### src/rtl/iter_barrel_shifter.sv
// Iterative ARM-style operand-2 shifter (LSL/LSR/ASR/ROR/RRX), one bit per clock,
// with a start/busy/done handshake toward the control unit.
module iter_barrel_shifter #(
  parameter int DATA_W = 32,
  parameter int CNT_W  = 6
) (
  input  logic              clk,
  input  logic              rst,
  input  logic              start,
  input  logic [DATA_W-1:0] din,
  input  logic [1:0]        sh_type,
  input  logic [7:0]        shamt,
  input  logic              imm_mode,
  input  logic              c_in,
  output logic [DATA_W-1:0] dout,
  output logic              shiftCout,
  output logic              busy,
  output logic              done
);

  // state | meaning
  // IDLE  | waiting for start
  // SHIFT | one bit step per cycle, counter counts down to terminal count 1
  // DONE  | dout/shiftCout valid for one cycle; a new start is accepted here
  typedef enum logic [1:0] {IDLE, SHIFT, DONE} state_t;
  typedef enum logic [2:0] {OP_LSL, OP_LSR, OP_ASR, OP_ROR, OP_RRX} op_t;

  state_t            state_q, state_d;
  op_t               op_q, op_d, op_sel;
  logic [DATA_W-1:0] data_q, data_d;
  logic              c_q, c_d;
  logic [CNT_W-1:0]  cnt_q, cnt_d, n_steps;
  logic              accept;

  assign accept = start && (state_q != SHIFT);

  // Step count and operation from the live inputs; only used on the accept edge.
  always_comb begin
    n_steps = '0;
    op_sel  = OP_LSL;
    if (shamt == 8'd0) begin
      if (imm_mode) begin
        case (sh_type)
          2'b01:   begin op_sel = OP_LSR; n_steps = CNT_W'(32); end
          2'b10:   begin op_sel = OP_ASR; n_steps = CNT_W'(32); end
          2'b11:   begin op_sel = OP_RRX; n_steps = CNT_W'(1);  end
          default: begin op_sel = OP_LSL; n_steps = '0;         end
        endcase
      end
    end else begin
      case (sh_type)
        2'b00: begin
          op_sel  = OP_LSL;
          n_steps = (shamt > 8'd33) ? CNT_W'(33) : CNT_W'(shamt[5:0]);
        end
        2'b01: begin
          op_sel  = OP_LSR;
          n_steps = (shamt > 8'd33) ? CNT_W'(33) : CNT_W'(shamt[5:0]);
        end
        2'b10: begin
          op_sel  = OP_ASR;
          n_steps = (shamt > 8'd32) ? CNT_W'(32) : CNT_W'(shamt[5:0]);
        end
        default: begin
          op_sel  = OP_ROR;
          n_steps = (shamt[4:0] == 5'd0) ? CNT_W'(32) : CNT_W'(shamt[4:0]);
        end
      endcase
    end
  end

  always_comb begin
    state_d = state_q;
    op_d    = op_q;
    data_d  = data_q;
    c_d     = c_q;
    cnt_d   = cnt_q;
    case (state_q)
      SHIFT: begin
        case (op_q)
          OP_LSL: begin
            c_d    = data_q[DATA_W-1];
            data_d = {data_q[DATA_W-2:0], 1'b0};
          end
          OP_LSR: begin
            c_d    = data_q[0];
            data_d = {1'b0, data_q[DATA_W-1:1]};
          end
          OP_ASR: begin
            c_d    = data_q[0];
            data_d = {data_q[DATA_W-1], data_q[DATA_W-1:1]};
          end
          OP_ROR: begin
            c_d    = data_q[0];
            data_d = {data_q[0], data_q[DATA_W-1:1]};
          end
          default: begin
            // RRX: c_q still holds the latched CPSR C at this point
            c_d    = data_q[0];
            data_d = {c_q, data_q[DATA_W-1:1]};
          end
        endcase
        cnt_d = cnt_q - CNT_W'(1);
        if (cnt_q == CNT_W'(1)) state_d = DONE;
      end
      default: begin
        if (accept) begin
          op_d    = op_sel;
          data_d  = din;
          c_d     = c_in;
          cnt_d   = n_steps;
          state_d = (n_steps == '0) ? DONE : SHIFT;
        end else begin
          state_d = IDLE;
        end
      end
    endcase
  end

  always_ff @(posedge clk) begin
    if (rst) begin
      state_q <= IDLE;
      op_q    <= OP_LSL;
      data_q  <= '0;
      c_q     <= 1'b0;
      cnt_q   <= '0;
    end else begin
      state_q <= state_d;
      op_q    <= op_d;
      data_q  <= data_d;
      c_q     <= c_d;
      cnt_q   <= cnt_d;
    end
  end

  assign dout      = data_q;
  assign shiftCout = c_q;
  assign busy      = (state_q == SHIFT);
  assign done      = (state_q == DONE);

endmodule

### config.mk
export PLATFORM = ihp-sg13g2
export DESIGN_NAME = iter_barrel_shifter
export DESIGN_NICKNAME = d
export VERILOG_FILES = /design/src/rtl/iter_barrel_shifter.sv
export SDC_FILE = /design/constraint.sdc
export NUM_CORES = 1
export LEC_CHECK = 0
export ABC_AREA = 1
export BUFFER_PORTS_ARGS = -buffer_cell sg13g2_buf_1
export CAP_MARGIN = 10
export CORE_MARGIN = 24
export CORE_UTILIZATION = 32
export DETAILED_ROUTE_END_ITERATION = 7
export SLEW_MARGIN = 20
export SYNTH_ARGS = -nofsm -noshare
export SYNTH_HDL_FRONTEND = slang
export SYNTH_SLANG_ARGS = --single-unit
### constraint.sdc
create_clock -name clk -period 2.4 [get_ports clk]
set_clock_uncertainty 0.15 [all_clocks]
set_input_delay 0.24 -clock clk [delete_from_list [all_inputs] [get_ports clk]]
set_output_delay 0.24 -clock clk [all_outputs]
set_load 0.1 [all_outputs]
After elaboration in Yosys (flattened, before gate mapping)
Index checks and enable logic that the tools add are counted.
{ "word_totals": {"reg_bits": 44, "inputBits": 47, "out_inout_bits": 35} }
{ "classes": {"addsub": 1, "order_cmp": 2, "n_eq_ne": 12, "n_mux": 23, "bitwise_logic": 1, "reduce_logical": 11} }
{ "ops": {"columns": ["op", "count"], "rows": [
  ["$pmux W32 S4", 1],
  ["$mux W32", 2],
  ["$mux W6", 7],
  ["$pmux W6 S2", 2],
  ["$gt A8 B6 Y1 const B", 2],
  ["$pmux W3 S3", 1],
  ["$logic_not A8 Y1", 1],
  ["$mux W2", 4],
  ["$eq A2 B2 Y1 const B", 3],
  ["$eq A3 B2 Y1 const B", 2],
  ["$eq A6 B1 Y1 const B", 1],
  ["$logic_not A6 Y1", 1],
  ["$mux W3", 2],
  ["$pmux W2 S3", 1],
  ["$sub A6 B1 Y6 const B", 1],
  ["$logic_not A5 Y1", 1],
  ["$eq A2 B1 Y1 const B", 2],
  ["$ne A2 B1 Y1 const B", 2],
  ["$reduce_and A2 Y1", 2],
  ["$reduce_or A2 Y1", 2],
  ["$eq A3 B1 Y1 const B", 1],
  ["$logic_not A3 Y1", 1],
  ["$mux W1", 3],
  ["$logic_not A2 Y1", 1],
  ["4 further kinds", 4]
]} }

Depth between registers and ports, before layout
Gate-level depths: netlist (run 1).
{ "depth": {"depth_word": 9, "ltp_mapped": 10} }

Worst setup path before layout (run 1)
Ideal clock, no wire load.
{ "synth_timing": {"kind": "register to register", "start": "register data_q[0], in the netlist dout[0]", "end": "register data_q[31], in the netlist dout[31]", "arrival_ns": 0.927, "setup_slack_ns": 1.198, "path_stages_with_launch": 7, "synth_period_minus_slack_ns": 1.202, "cell_sequence": "dfrbpq_1 -> inv_1 -> nor4_1 -> nor3_1 -> nor3_1 -> a21oi_1 -> nor2_1"} }
{ "synth_between": {"elab_chain_cells": 2} }
{ "synth_rtl": {"columns": ["item", "line", "rtl"], "rows": [
  ["start, declared", "30", "logic [DATA_W-1:0] data_q, data_d;"],
  ["start signal, assigned", "130", "data_q <= data_d;"],
  ["$pmux W32 S4", "80", "case (op_q)"],
  ["$mux W32", "78", "case (state_q)"]
]} }
No other way between the ends.
A chain may end at the register's enable or synchronous reset.

Final worst setup path (run 1)
{ "layout_timing": {"start": "register state_q[1]", "end": "register data_q[13], in the netlist dout[13]"} }
{ "layout_between": {"elab_chain_cells": 3, "word_cells_on_any_way": 5, "classes_between": "2 x eq/ne; 1 x mux; 2 x reduce/logical"} }
{ "layout_rtl": {"columns": ["item", "line", "rtl"], "rows": [
  ["start, declared", "28", "state_t state_q, state_d;"],
  ["start signal, assigned", "128", "state_q <= state_d;"],
  ["$ne A2 B1 Y1", "35", "assign accept = start && (state_q != SHIFT);"],
  ["$logic_and A1 B1 Y1", "35", null],
  ["$reduce_bool A2 Y1 (no source line)", null, null]
]} }
Several ways; a longest one is shown, not always the timed one.

==> results of run 1 <==
-- flip-flops by register name, summed over array words and instances, names as in the netlist --
signal     cells
op_q           3
shiftCout      1
dout          32
state_q        2
cnt_q          6
-- final timing paths --
path                            startpoint  slack, ps  endpoint
worst min register to register    cnt_q[4]        170  cnt_q[4]
worst min-delay path                   rst         60  dout[20]
worst max register to register  state_q[1]        740  dout[13]
worst max-delay path            state_q[1]        740  dout[13]
-- cells by family after synthesis --
group | after synthesis | share of synthesized area
flip-flops | 44 | 0.445
AO/OA/AOI/OAI | 159 | 0.333
AND/OR/NAND/NOR | 62 | 0.111
buffers and inverters | 78 | 0.104
XOR/XNOR | 2 | 0.00599
other | 1 | 0.00150
-- cell type report --
type	instances	area (sq um)
fill	960	8460
multi-input combinational	223	2180
sequential	44	2160
timing repair buffer	115	838
tie	44	319
inverter	52	290
clock buffer	9	131
clock inverter	4	21.8
-- synth_stat cells (all sizes together) --
cell type	n
nand2	22
nand4	2
and3	1
nor2	17
inv	52
a21oi	49
buf	26
nor4	1
xnor2	1
nand3	10
nor3	5
a22oi	1
tiehi	1
o21ai	79
xor2	1
a221oi	30
dfrbpq	44
nand2b	4
-- critical path: stages, from the launching register on --
cell and delay [ps]:
sg13g2_dfrbpq_1 180, sg13g2_inv_1 40, sg13g2_nand2_1 220, sg13g2_buf_2 190, sg13g2_buf_2 120, sg13g2_buf_1 150
sg13g2_buf_1 180, sg13g2_a21oi_1 100, sg13g2_o21ai_1 60, sg13g2_a221oi_1 120
-- power breakdown --
group,total (mW),internal (mW),switching (mW)
sequential,1.13,1.09,0.0400
combinational,0.557,0.118,0.439
clock,0.311,0.143,0.167
total,2.00,1.35,0.646
-- metrics by stage --
| stage | setup WS [ps] | util | instance area [sq um] | instances |
|---|---|---|---|---|
| floorplan | 1200 | - | 5160 | 389 |
| global placement | 822 | 0.402 | 5780 | 478 |
| detailed placement | 757 | 0.402 | 5780 | 478 |
| CTS | 699 | 0.412 | 5940 | 491 |
| global route | 592 | 0.412 | 5940 | 491 |
| finish | 736 | 0.412 | 5940 | 491 |
-- layer usage --
metal	GRT usage	vias to the layer above
Metal5	0	-
Metal1	-	1503
Metal2	0.141	1224
Metal4	0	0
Metal3	0.0881	50
==> impl_summary.txt, run 1 <==
----------------------------------------------------
[Run]
  Max-cap viol count ... 0

[Routing]
  Wire length reported by the detailed router ... 12,100 um
  Violation count after the first detailed-route iteration ... 132
  Vias per Instance ... 5.66
  Vias post-DR ... 2,777
  Metal2 wire length ... 6510 um
  Detail-routed net length per standard cell ... 24.6 um
  Uppermost routed layer ... Metal4
  Metal4 WL post-DR ... 239 um
  Number of iterations in the first detailed-routing pass ... 4
  Post-route DRC ... 0
  Routed length on Metal3 ... 5320 um
  DRT antenna net count ... 0

[Clocking]
  Number of gates resized after cts ... 0
  H-tree lvl count ... 3
  TritonCTS Sinks ... 44
  TritonCTS clock tree ... built
  Max Root-Sink Buffers ... 2
  Hold bufs inserted after CTS ... 0
  Post-CTS Repair Setup Buffers ... 0
  Clk Latency, worst-skew pair ... 230 ps
  Register clock-pin slew on the reported worst setup and hold paths ... 50 ps
  Clock Root Buffer ... sg13g2_buf_4
  Number of clock buffers inserted by TritonCTS ... 9

[STA]
  Upper clock frequency limit ... 601 MHz
  Final worst-path cycle share ... 0.693
  Final-report hold violation count ... 0
  WHS ... 63.7 ps
  Final-layout setup total negative slack ... 0 ps
  Final critical delay including setup and external delays ... 1660 ps
  Final count of pins violating max slew ... 0
  Number of max-fanout violations in the final report ... 0
  Headroom to the max-slew limit ... 0.819
  RSZ-0062 raised after global routing ... no
  Final setup violation count ... 0
  Slew at the pin closest to its max-slew limit ... 453 ps

[Min path]
  Path category of the worst min-delay check ... in -> reg
  Cell count of the worst hold path ... 2

[Floorplan]
  Chip Height ... 171 um
  # IOs ... 82
  Total core area ... 14,400 sq um
  Number of placement rows ... 31
  Die Wd ... 171 um
  Well-Tap Cells ... 0
  Die footprint ... 29,300 sq um
  Initial standard-cell utilization of the core ... 0.337

[Power]
  Total design power ... 2.00 mW
  Peak supply drop ... 0.00387 V
  Total power per unit cell area ... 337 nW/um^2
  Static leakage power ... 541 nW

[Yosys]
  Sequential-to-total area share from yosys stat ... 0.445
  Yosys warning total ... 1
  Synth Cell Area ... 4850 sq um
  Area fraction of the dominant cell type after synthesis ... 0.445
  Biggest area consumer among synthesized cells ... sg13g2_dfrbpq_1
  Leading cell types by total area after synthesis ... sg13g2_dfrbpq_1, sg13g2_o21ai_1, sg13g2_a221oi_1
  Average footprint of a synthesized cell ... 14.0 sq um
  Gate count of the mapped netlist ... 346
  Number of storage elements in the synthesis netlist ... 44
  Post-synthesis cell type count ... 26

[Global routing]
  All-Layer GR Usage ... 0.0559
  Maximum number of pins on one net before global-route repair ... 9
  Vias in the first global route ... 2,870
  Wire length of the first global-routing pass ... 18,500 um
  Number of antenna violations at the first check in global routing ... 0
  Total grt overflow ... 0

[Cells and area]
  Fraction of layout instances using a drive strength above 1 ... 0.0489
  Most frequent cells in the layout ... sg13g2_buf_1, sg13g2_o21ai_1, sg13g2_inv_1
  Final Net Count ... 536
  Number of antenna cells inserted ... 0
  Most common cell after layout, fill and taps aside ... sg13g2_buf_1
  Layout overhead on the synthesized area ... 22.5%

[Outcome]
  Status ... finished, final reports clean

[Worst setup path]
  CP Capture Type ... register
  Critical path data arrival time ... 1600 ps
  Maximum fanout encountered on the critical timing path ... 8
  Critical path startpoint category ... register
  Worst EP required ... 2340 ps
  Start-to-end type of the worst setup path ... reg -> reg
  Number of cells on the worst reg-to-reg path ... 9

[Place]
  Placer congestion estimate ... 0.515
  I/O Buffers ... 81
  Sum of net half-perimeters after detailed placement ... 10,100 um

----------------------------------------------------
(Power assumes the default switching activity.)
==> inputs of run 2 (changes only) <==
- clock period: 2.4 -> 1.7 ns (I/O delays scaled with it)
==> impl_summary.txt, run 2 (synthesis results as in run 1) <==
----------------------------------------------------
[STA]
  Upper clock frequency limit ... 708 MHz
  Final-layout setup total negative slack ... 0 ps
  Final count of pins violating max slew ... 0
  RSZ-0062 raised after global routing ... no
  Headroom to the max-slew limit ... 0.819
  Final setup violation count ... 0
  Final worst-path cycle share ... 0.831
  Slew at the pin closest to its max-slew limit ... 454 ps
  Final critical delay including setup and external delays ... 1410 ps
  Number of max-fanout violations in the final report ... 0
  Worst path setup slack after routing ... 288 ps
  Final-report hold violation count ... 0
  WHS ... 18.3 ps

[Worst setup path]
  Reg2reg end ... dout[26]
  Standard cell with the maximum stage delay on the critical path ... sg13g2_dfrbpq_1
  Reg-to-reg startpoint ... op_q[2]
  Worst EP required ... 1630 ps
  WP depth ... 7
  Critical path buffer and inverter count ... 3
  Critical path data arrival time ... 1350 ps
  Setup slack, reg-to-reg ... 290 ps
  CP peak stage delay ... 210 ps
  Number of cells on the worst reg-to-reg path ... 7
  Critical path startpoint category ... register
  CP Capture Type ... register
  Worst-path cell chain ... inv_1 -> nand3_1 -> buf_1 -> buf_1 -> a21oi_1 -> o21ai_1 -> a221oi_1
  Start-to-end type of the worst setup path ... reg -> reg
  Maximum fanout encountered on the critical timing path ... 8
  Most prevalent standard cell on the critical path ... sg13g2_buf_1
  Family with the most delay on the worst path ... buffers and inverters

[Min path]
  WHS Endpoint ... dout[1]
  Path category of the worst min-delay check ... in -> reg
  Worst Min Path Start ... din[1]
  Cell count of the worst hold path ... 3

[Place]
  Sum of net half-perimeters after detailed placement ... 10,200 um
  Placer congestion estimate ... 0.512
  Number of placed cells counting well taps ... 486
  I/O Buffers ... 81
  Pre-CTS setup slack ... 319 ps

[Clocking]
  Post-CTS Repair Setup Buffers ... 0
  TritonCTS clock tree ... built
  Max Root-Sink Buffers ... 2
  Clk Latency, worst-skew pair ... 220 ps
  TritonCTS Sinks ... 44
  H-tree lvl count ... 3
  Number of clock buffers inserted by TritonCTS ... 9
  Number of gates resized after cts ... 0
  Register clock-pin slew on the reported worst setup and hold paths ... 50 ps
  Clock Root Buffer ... sg13g2_buf_4

[Global routing]
  Number of antenna violations at the first check in global routing ... 0
  Vias in the first global route ... 2,913
  Maximum number of pins on one net before global-route repair ... 9
  All-Layer GR Usage ... 0.0575
  Wire length of the first global-routing pass ... 19,100 um
  Total grt overflow ... 0

[Cells and area]
  Most frequent cells in the layout ... sg13g2_buf_1, sg13g2_o21ai_1, sg13g2_inv_1
  Final core utilization ... 0.417
  Number of flip-flops in the largest register ... 32
  Number of antenna cells inserted ... 0
  Fraction of layout instances using a drive strength above 1 ... 0.0480
  Layout overhead on the synthesized area ... 24.0%
  Most common cell after layout, fill and taps aside ... sg13g2_buf_1
  Final Instance Count excl. Fillers ... 500
  Final Net Count ... 545

[Power]
  Total power per unit cell area ... 472 nW/um^2
  Static leakage power ... 533 nW
  Peak supply drop ... 0.00447 V

[Outcome]
  Status ... finished, final reports clean

[Routing]
  Violation count after the first detailed-route iteration ... 172
  Vias per Instance ... 5.73
  DRT antenna net count ... 0
  Vias post-DR ... 2,864
  Number of iterations in the first detailed-routing pass ... 4
  Wire length reported by the detailed router ... 12,200 um
  Post-route DRC ... 0
  Detail-routed net length per standard cell ... 24.4 um

[Floorplan]
  Die Wd ... 171 um
  Well-Tap Cells ... 0
  Total core area ... 14,400 sq um
  Chip Height ... 171 um
  # IOs ... 82
  Number of placement rows ... 31
  Die footprint ... 29,300 sq um
  Initial standard-cell utilization of the core ... 0.337

[Run]
  Max-cap viol count ... 0

----------------------------------------------------
## run 2: changes by cell type in the layout (fill, tap and decap cells not counted)
cell / delta
sg13g2_dlygate4sd3_1: +1
sg13g2_buf_1: +8
## run 2: worst reg2reg max path, stage by stage, from the launching register on
cell             delay, ps
sg13g2_dfrbpq_1        210
sg13g2_inv_1            50
sg13g2_nand3_1         190
sg13g2_buf_1           200
sg13g2_buf_1           180
sg13g2_a21oi_1         100
sg13g2_o21ai_1          70
sg13g2_a221oi_1        130
## run 2: layout make-up
class,instances,area [sq um]
clock inverters,4,21.8
fillers,959,8390
clock buffers,9,131
multi-input cells,223,2180
flip-flops and latches,44,2160
repair buffers,124,913
tie cells,44,319
inverters,52,290
## run 2: per-stage QoR
step	total power, mW	area (sq um)
finish	2.84	6010
global route	2.99	6010
CTS	2.86	5990
detailed placement	2.41	5840
global placement	2.40	5840
floorplan	2.22	5160
## run 2: power by group
group,switching (mW),internal (mW)
Combinational,0.626,0.175
Clock,0.241,0.202
Sequential,0.0543,1.54
## run 2: how the worst max path moves through the flow
stage / startpoint / to / slack, ps
2_1_floorplan: dout[0] / dout[31] / 500
4_1_cts: op_q[2] / dout[21] / 310
3_3_place_gp: state_q[1] / dout[24] / 360
3_5_place_dp: op_q[2] / dout[21] / 320
6_report: op_q[2] / dout[26] / 290
5_1_grt: op_q[2] / dout[11] / 150
## run 2: what timing repair did
action,in CTS,in global routing
hold endpoints to repair,0,1
setup endpoints to repair,0,0
hold buffers,0,1
## run 2: routing by layer
layer   share of wire  vias up  track usage  wire (um)
Metal5              0        -            0          0
Metal4          0.036        0            0        440
Metal3           0.43       78       0.0857       5290
Metal2           0.53     1273        0.152       6480
Metal1              -     1513            -          -
==> inputs of run 3 (changes only) <==
- clock period: 1.7 -> 1.2 ns (I/O delays scaled with it)
==> impl_summary.txt, run 3 (synthesis results as in run 1) <==
----------------------------------------------------
[Global routing]
  All-Layer GR Usage ... 0.0629
  Number of antenna violations at the first check in global routing ... 0
  Vias in the first global route ... 3,338
  Maximum number of pins on one net before global-route repair ... 9
  Total grt overflow ... 0
  Wire length of the first global-routing pass ... 21,200 um

[STA]
  Upper clock frequency limit ... 818 MHz
  Final setup violation count ... 2
  Number of max-fanout violations in the final report ... 0
  Final worst-path cycle share ... 1.02
  Final-report hold violation count ... 0
  Worst path setup slack after routing ... -22.5 ps
  RSZ-0062 raised after global routing ... yes
  Headroom to the max-slew limit ... 0.909
  Slew at the pin closest to its max-slew limit ... 229 ps
  Final critical delay including setup and external delays ... 1220 ps
  Final count of pins violating max slew ... 0

[Clocking]
  Clock Root Buffer ... sg13g2_buf_4
  Max Root-Sink Buffers ... 2
  Number of clock buffers inserted by TritonCTS ... 9
  Clk Latency, worst-skew pair ... 230 ps
  TritonCTS Sinks ... 44
  H-tree lvl count ... 3
  Register clock-pin slew on the reported worst setup and hold paths ... 50 ps
  TritonCTS clock tree ... built

[Power]
  Part of the power in registers ... 0.512
  Comb pwr share ... 0.337
  Static leakage power ... 482 nW
  Total power per unit cell area ... 597 nW/um^2
  Total design power ... 4.43 mW
  Internal Dissipation ... 3.01 mW
  Clock group share of total power ... 0.151
  Fraction of power spent switching nets ... 0.319
  Reported net switching power ... 1.41 mW
  Peak supply drop ... 0.00629 V

[Cells and area]
  Number of flip-flops in the largest register ... 32
  Layout filler cell count ... 857
  Final Net Count ... 624
  Register area ... 2160 sq um
  Number of antenna cells inserted ... 0
  Total area of multi-input combinational cells ... 2280 sq um
  Most common cell after layout, fill and taps aside ... sg13g2_buf_1
  Final core utilization ... 0.515
  Layout overhead on the synthesized area ... 53.1%
  Fraction of layout instances using a drive strength above 1 ... 0.196
  Most frequent cells in the layout ... sg13g2_buf_1, sg13g2_o21ai_1, sg13g2_inv_1

[Outcome]
  Failing checks ... setup timing
  Status ... finished, violations left

[Worst setup path]
  CP Capture Type ... register
  Start-to-end type of the worst setup path ... reg -> reg
  Critical path data arrival time ... 1140 ps
  Maximum fanout encountered on the critical timing path ... 8
  Critical path startpoint category ... register
  Worst EP required ... 1120 ps
  Number of cells on the worst reg-to-reg path ... 7

[Routing]
  Number of iterations in the first detailed-routing pass ... 5
  DRT antenna net count ... 0
  Vias per Instance ... 5.52
  Detail-routed net length per standard cell ... 23.9 um
  Wire length reported by the detailed router ... 13,900 um
  Post-route DRC ... 0
  Violation count after the first detailed-route iteration ... 165
  Vias post-DR ... 3,211

[Min path]
  Path category of the worst min-delay check ... in -> reg
  Cell count of the worst hold path ... 2

[Place]
  Placer congestion estimate ... 0.516
  I/O Buffers ... 81
  Sum of net half-perimeters after detailed placement ... 10,500 um

[Floorplan]
  Die Wd ... 171 um
  # IOs ... 82
  Die footprint ... 29,300 sq um
  Chip Height ... 171 um
  Total core area ... 14,400 sq um
  Well-Tap Cells ... 0
  Initial standard-cell utilization of the core ... 0.337
  Number of placement rows ... 31

[Run]
  Max-cap viol count ... 0

----------------------------------------------------
-- run 3: cell types whose count changed in the layout (fill, tap and decap cells not counted), sizes merged --
cell         before  now
buf             132  179
dlygate4sd3       1   36
-- run 3: power by group through the flow --
stage | Clock [mW] | Combinational [mW] | Sequential, mW
6_report | 0.669 | 1.49 | 2.27
5_1_grt | 0.750 | 1.60 | 2.28
4_1_cts | 0.683 | 1.36 | 2.26
3_5_place_dp | 0 | 1.26 | 2.29
3_3_place_gp | 0 | 1.24 | 2.28
2_1_floorplan | 0 | 0.460 | 2.69
-- run 3: final timing paths --
kind | from | end | slack (ps)
setup / recovery | op_q[1] | dout[6] | -20
hold / removal | rst | dout[21] | 10
setup reg to reg | op_q[1] | dout[6] | -20
hold reg to reg | cnt_q[4] | cnt_q[4] | 180
-- run 3: layout make-up --
type / instances / area share
clock buffers: 12 / 0.0205
repair buffers: 203 / 0.296
flip-flops and latches: 44 / 0.291
inverters: 52 / 0.0401
tie cells: 44 / 0.0430
multi-input cells: 223 / 0.307
clock inverters: 4 / 0.00293
-- run 3: what timing repair did --
item | 4_1_cts | 5_1_grt
hold buffers | 36 | 1
pin swaps | 2 | 16
setup buffers | 2 | 14
endpoints found under the hold margin | 35 | 1
gates resized for setup | 8 | 43
endpoints found under the setup margin | 27 | 41
-- run 3: metal layers --
layer	wire length, um	up-vias	track usage	part of all wire
Metal1	-	1681	-	-
Metal2	7670	1425	0.160	0.55
Metal3	5730	105	0.0963	0.41
Metal4	484	0	0.00293	0.035
Metal5	0	-	0	0
-- run 3: critical path: stages, from the launching register on --
cell,delay (ps)
sg13g2_dfrbpq_1,190
sg13g2_inv_2,30
sg13g2_nand3_1,160
sg13g2_buf_8,140
sg13g2_buf_16,80
sg13g2_a21oi_2,60
sg13g2_o21ai_1,70
sg13g2_a221oi_1,180
-- run 3: per-stage QoR --
stage | cells | hold WS (ps) | cell area [sq um] | worst slack (ps) | setup TNS, ps
after global placement | 515 | 154 | 6260 | -18.9 | -25.5
after CTS | 571 | 1.73 | 7100 | 1.37 | 0
after global routing | 582 | 4.65 | 7420 | -90.1 | -1050
after floorplan | 389 | 75.8 | 5160 | 22.9 | 0
after detailed placement | 517 | 162 | 6280 | -126 | -1060
final | 582 | 12.0 | 7420 | -22.5 | -32.0
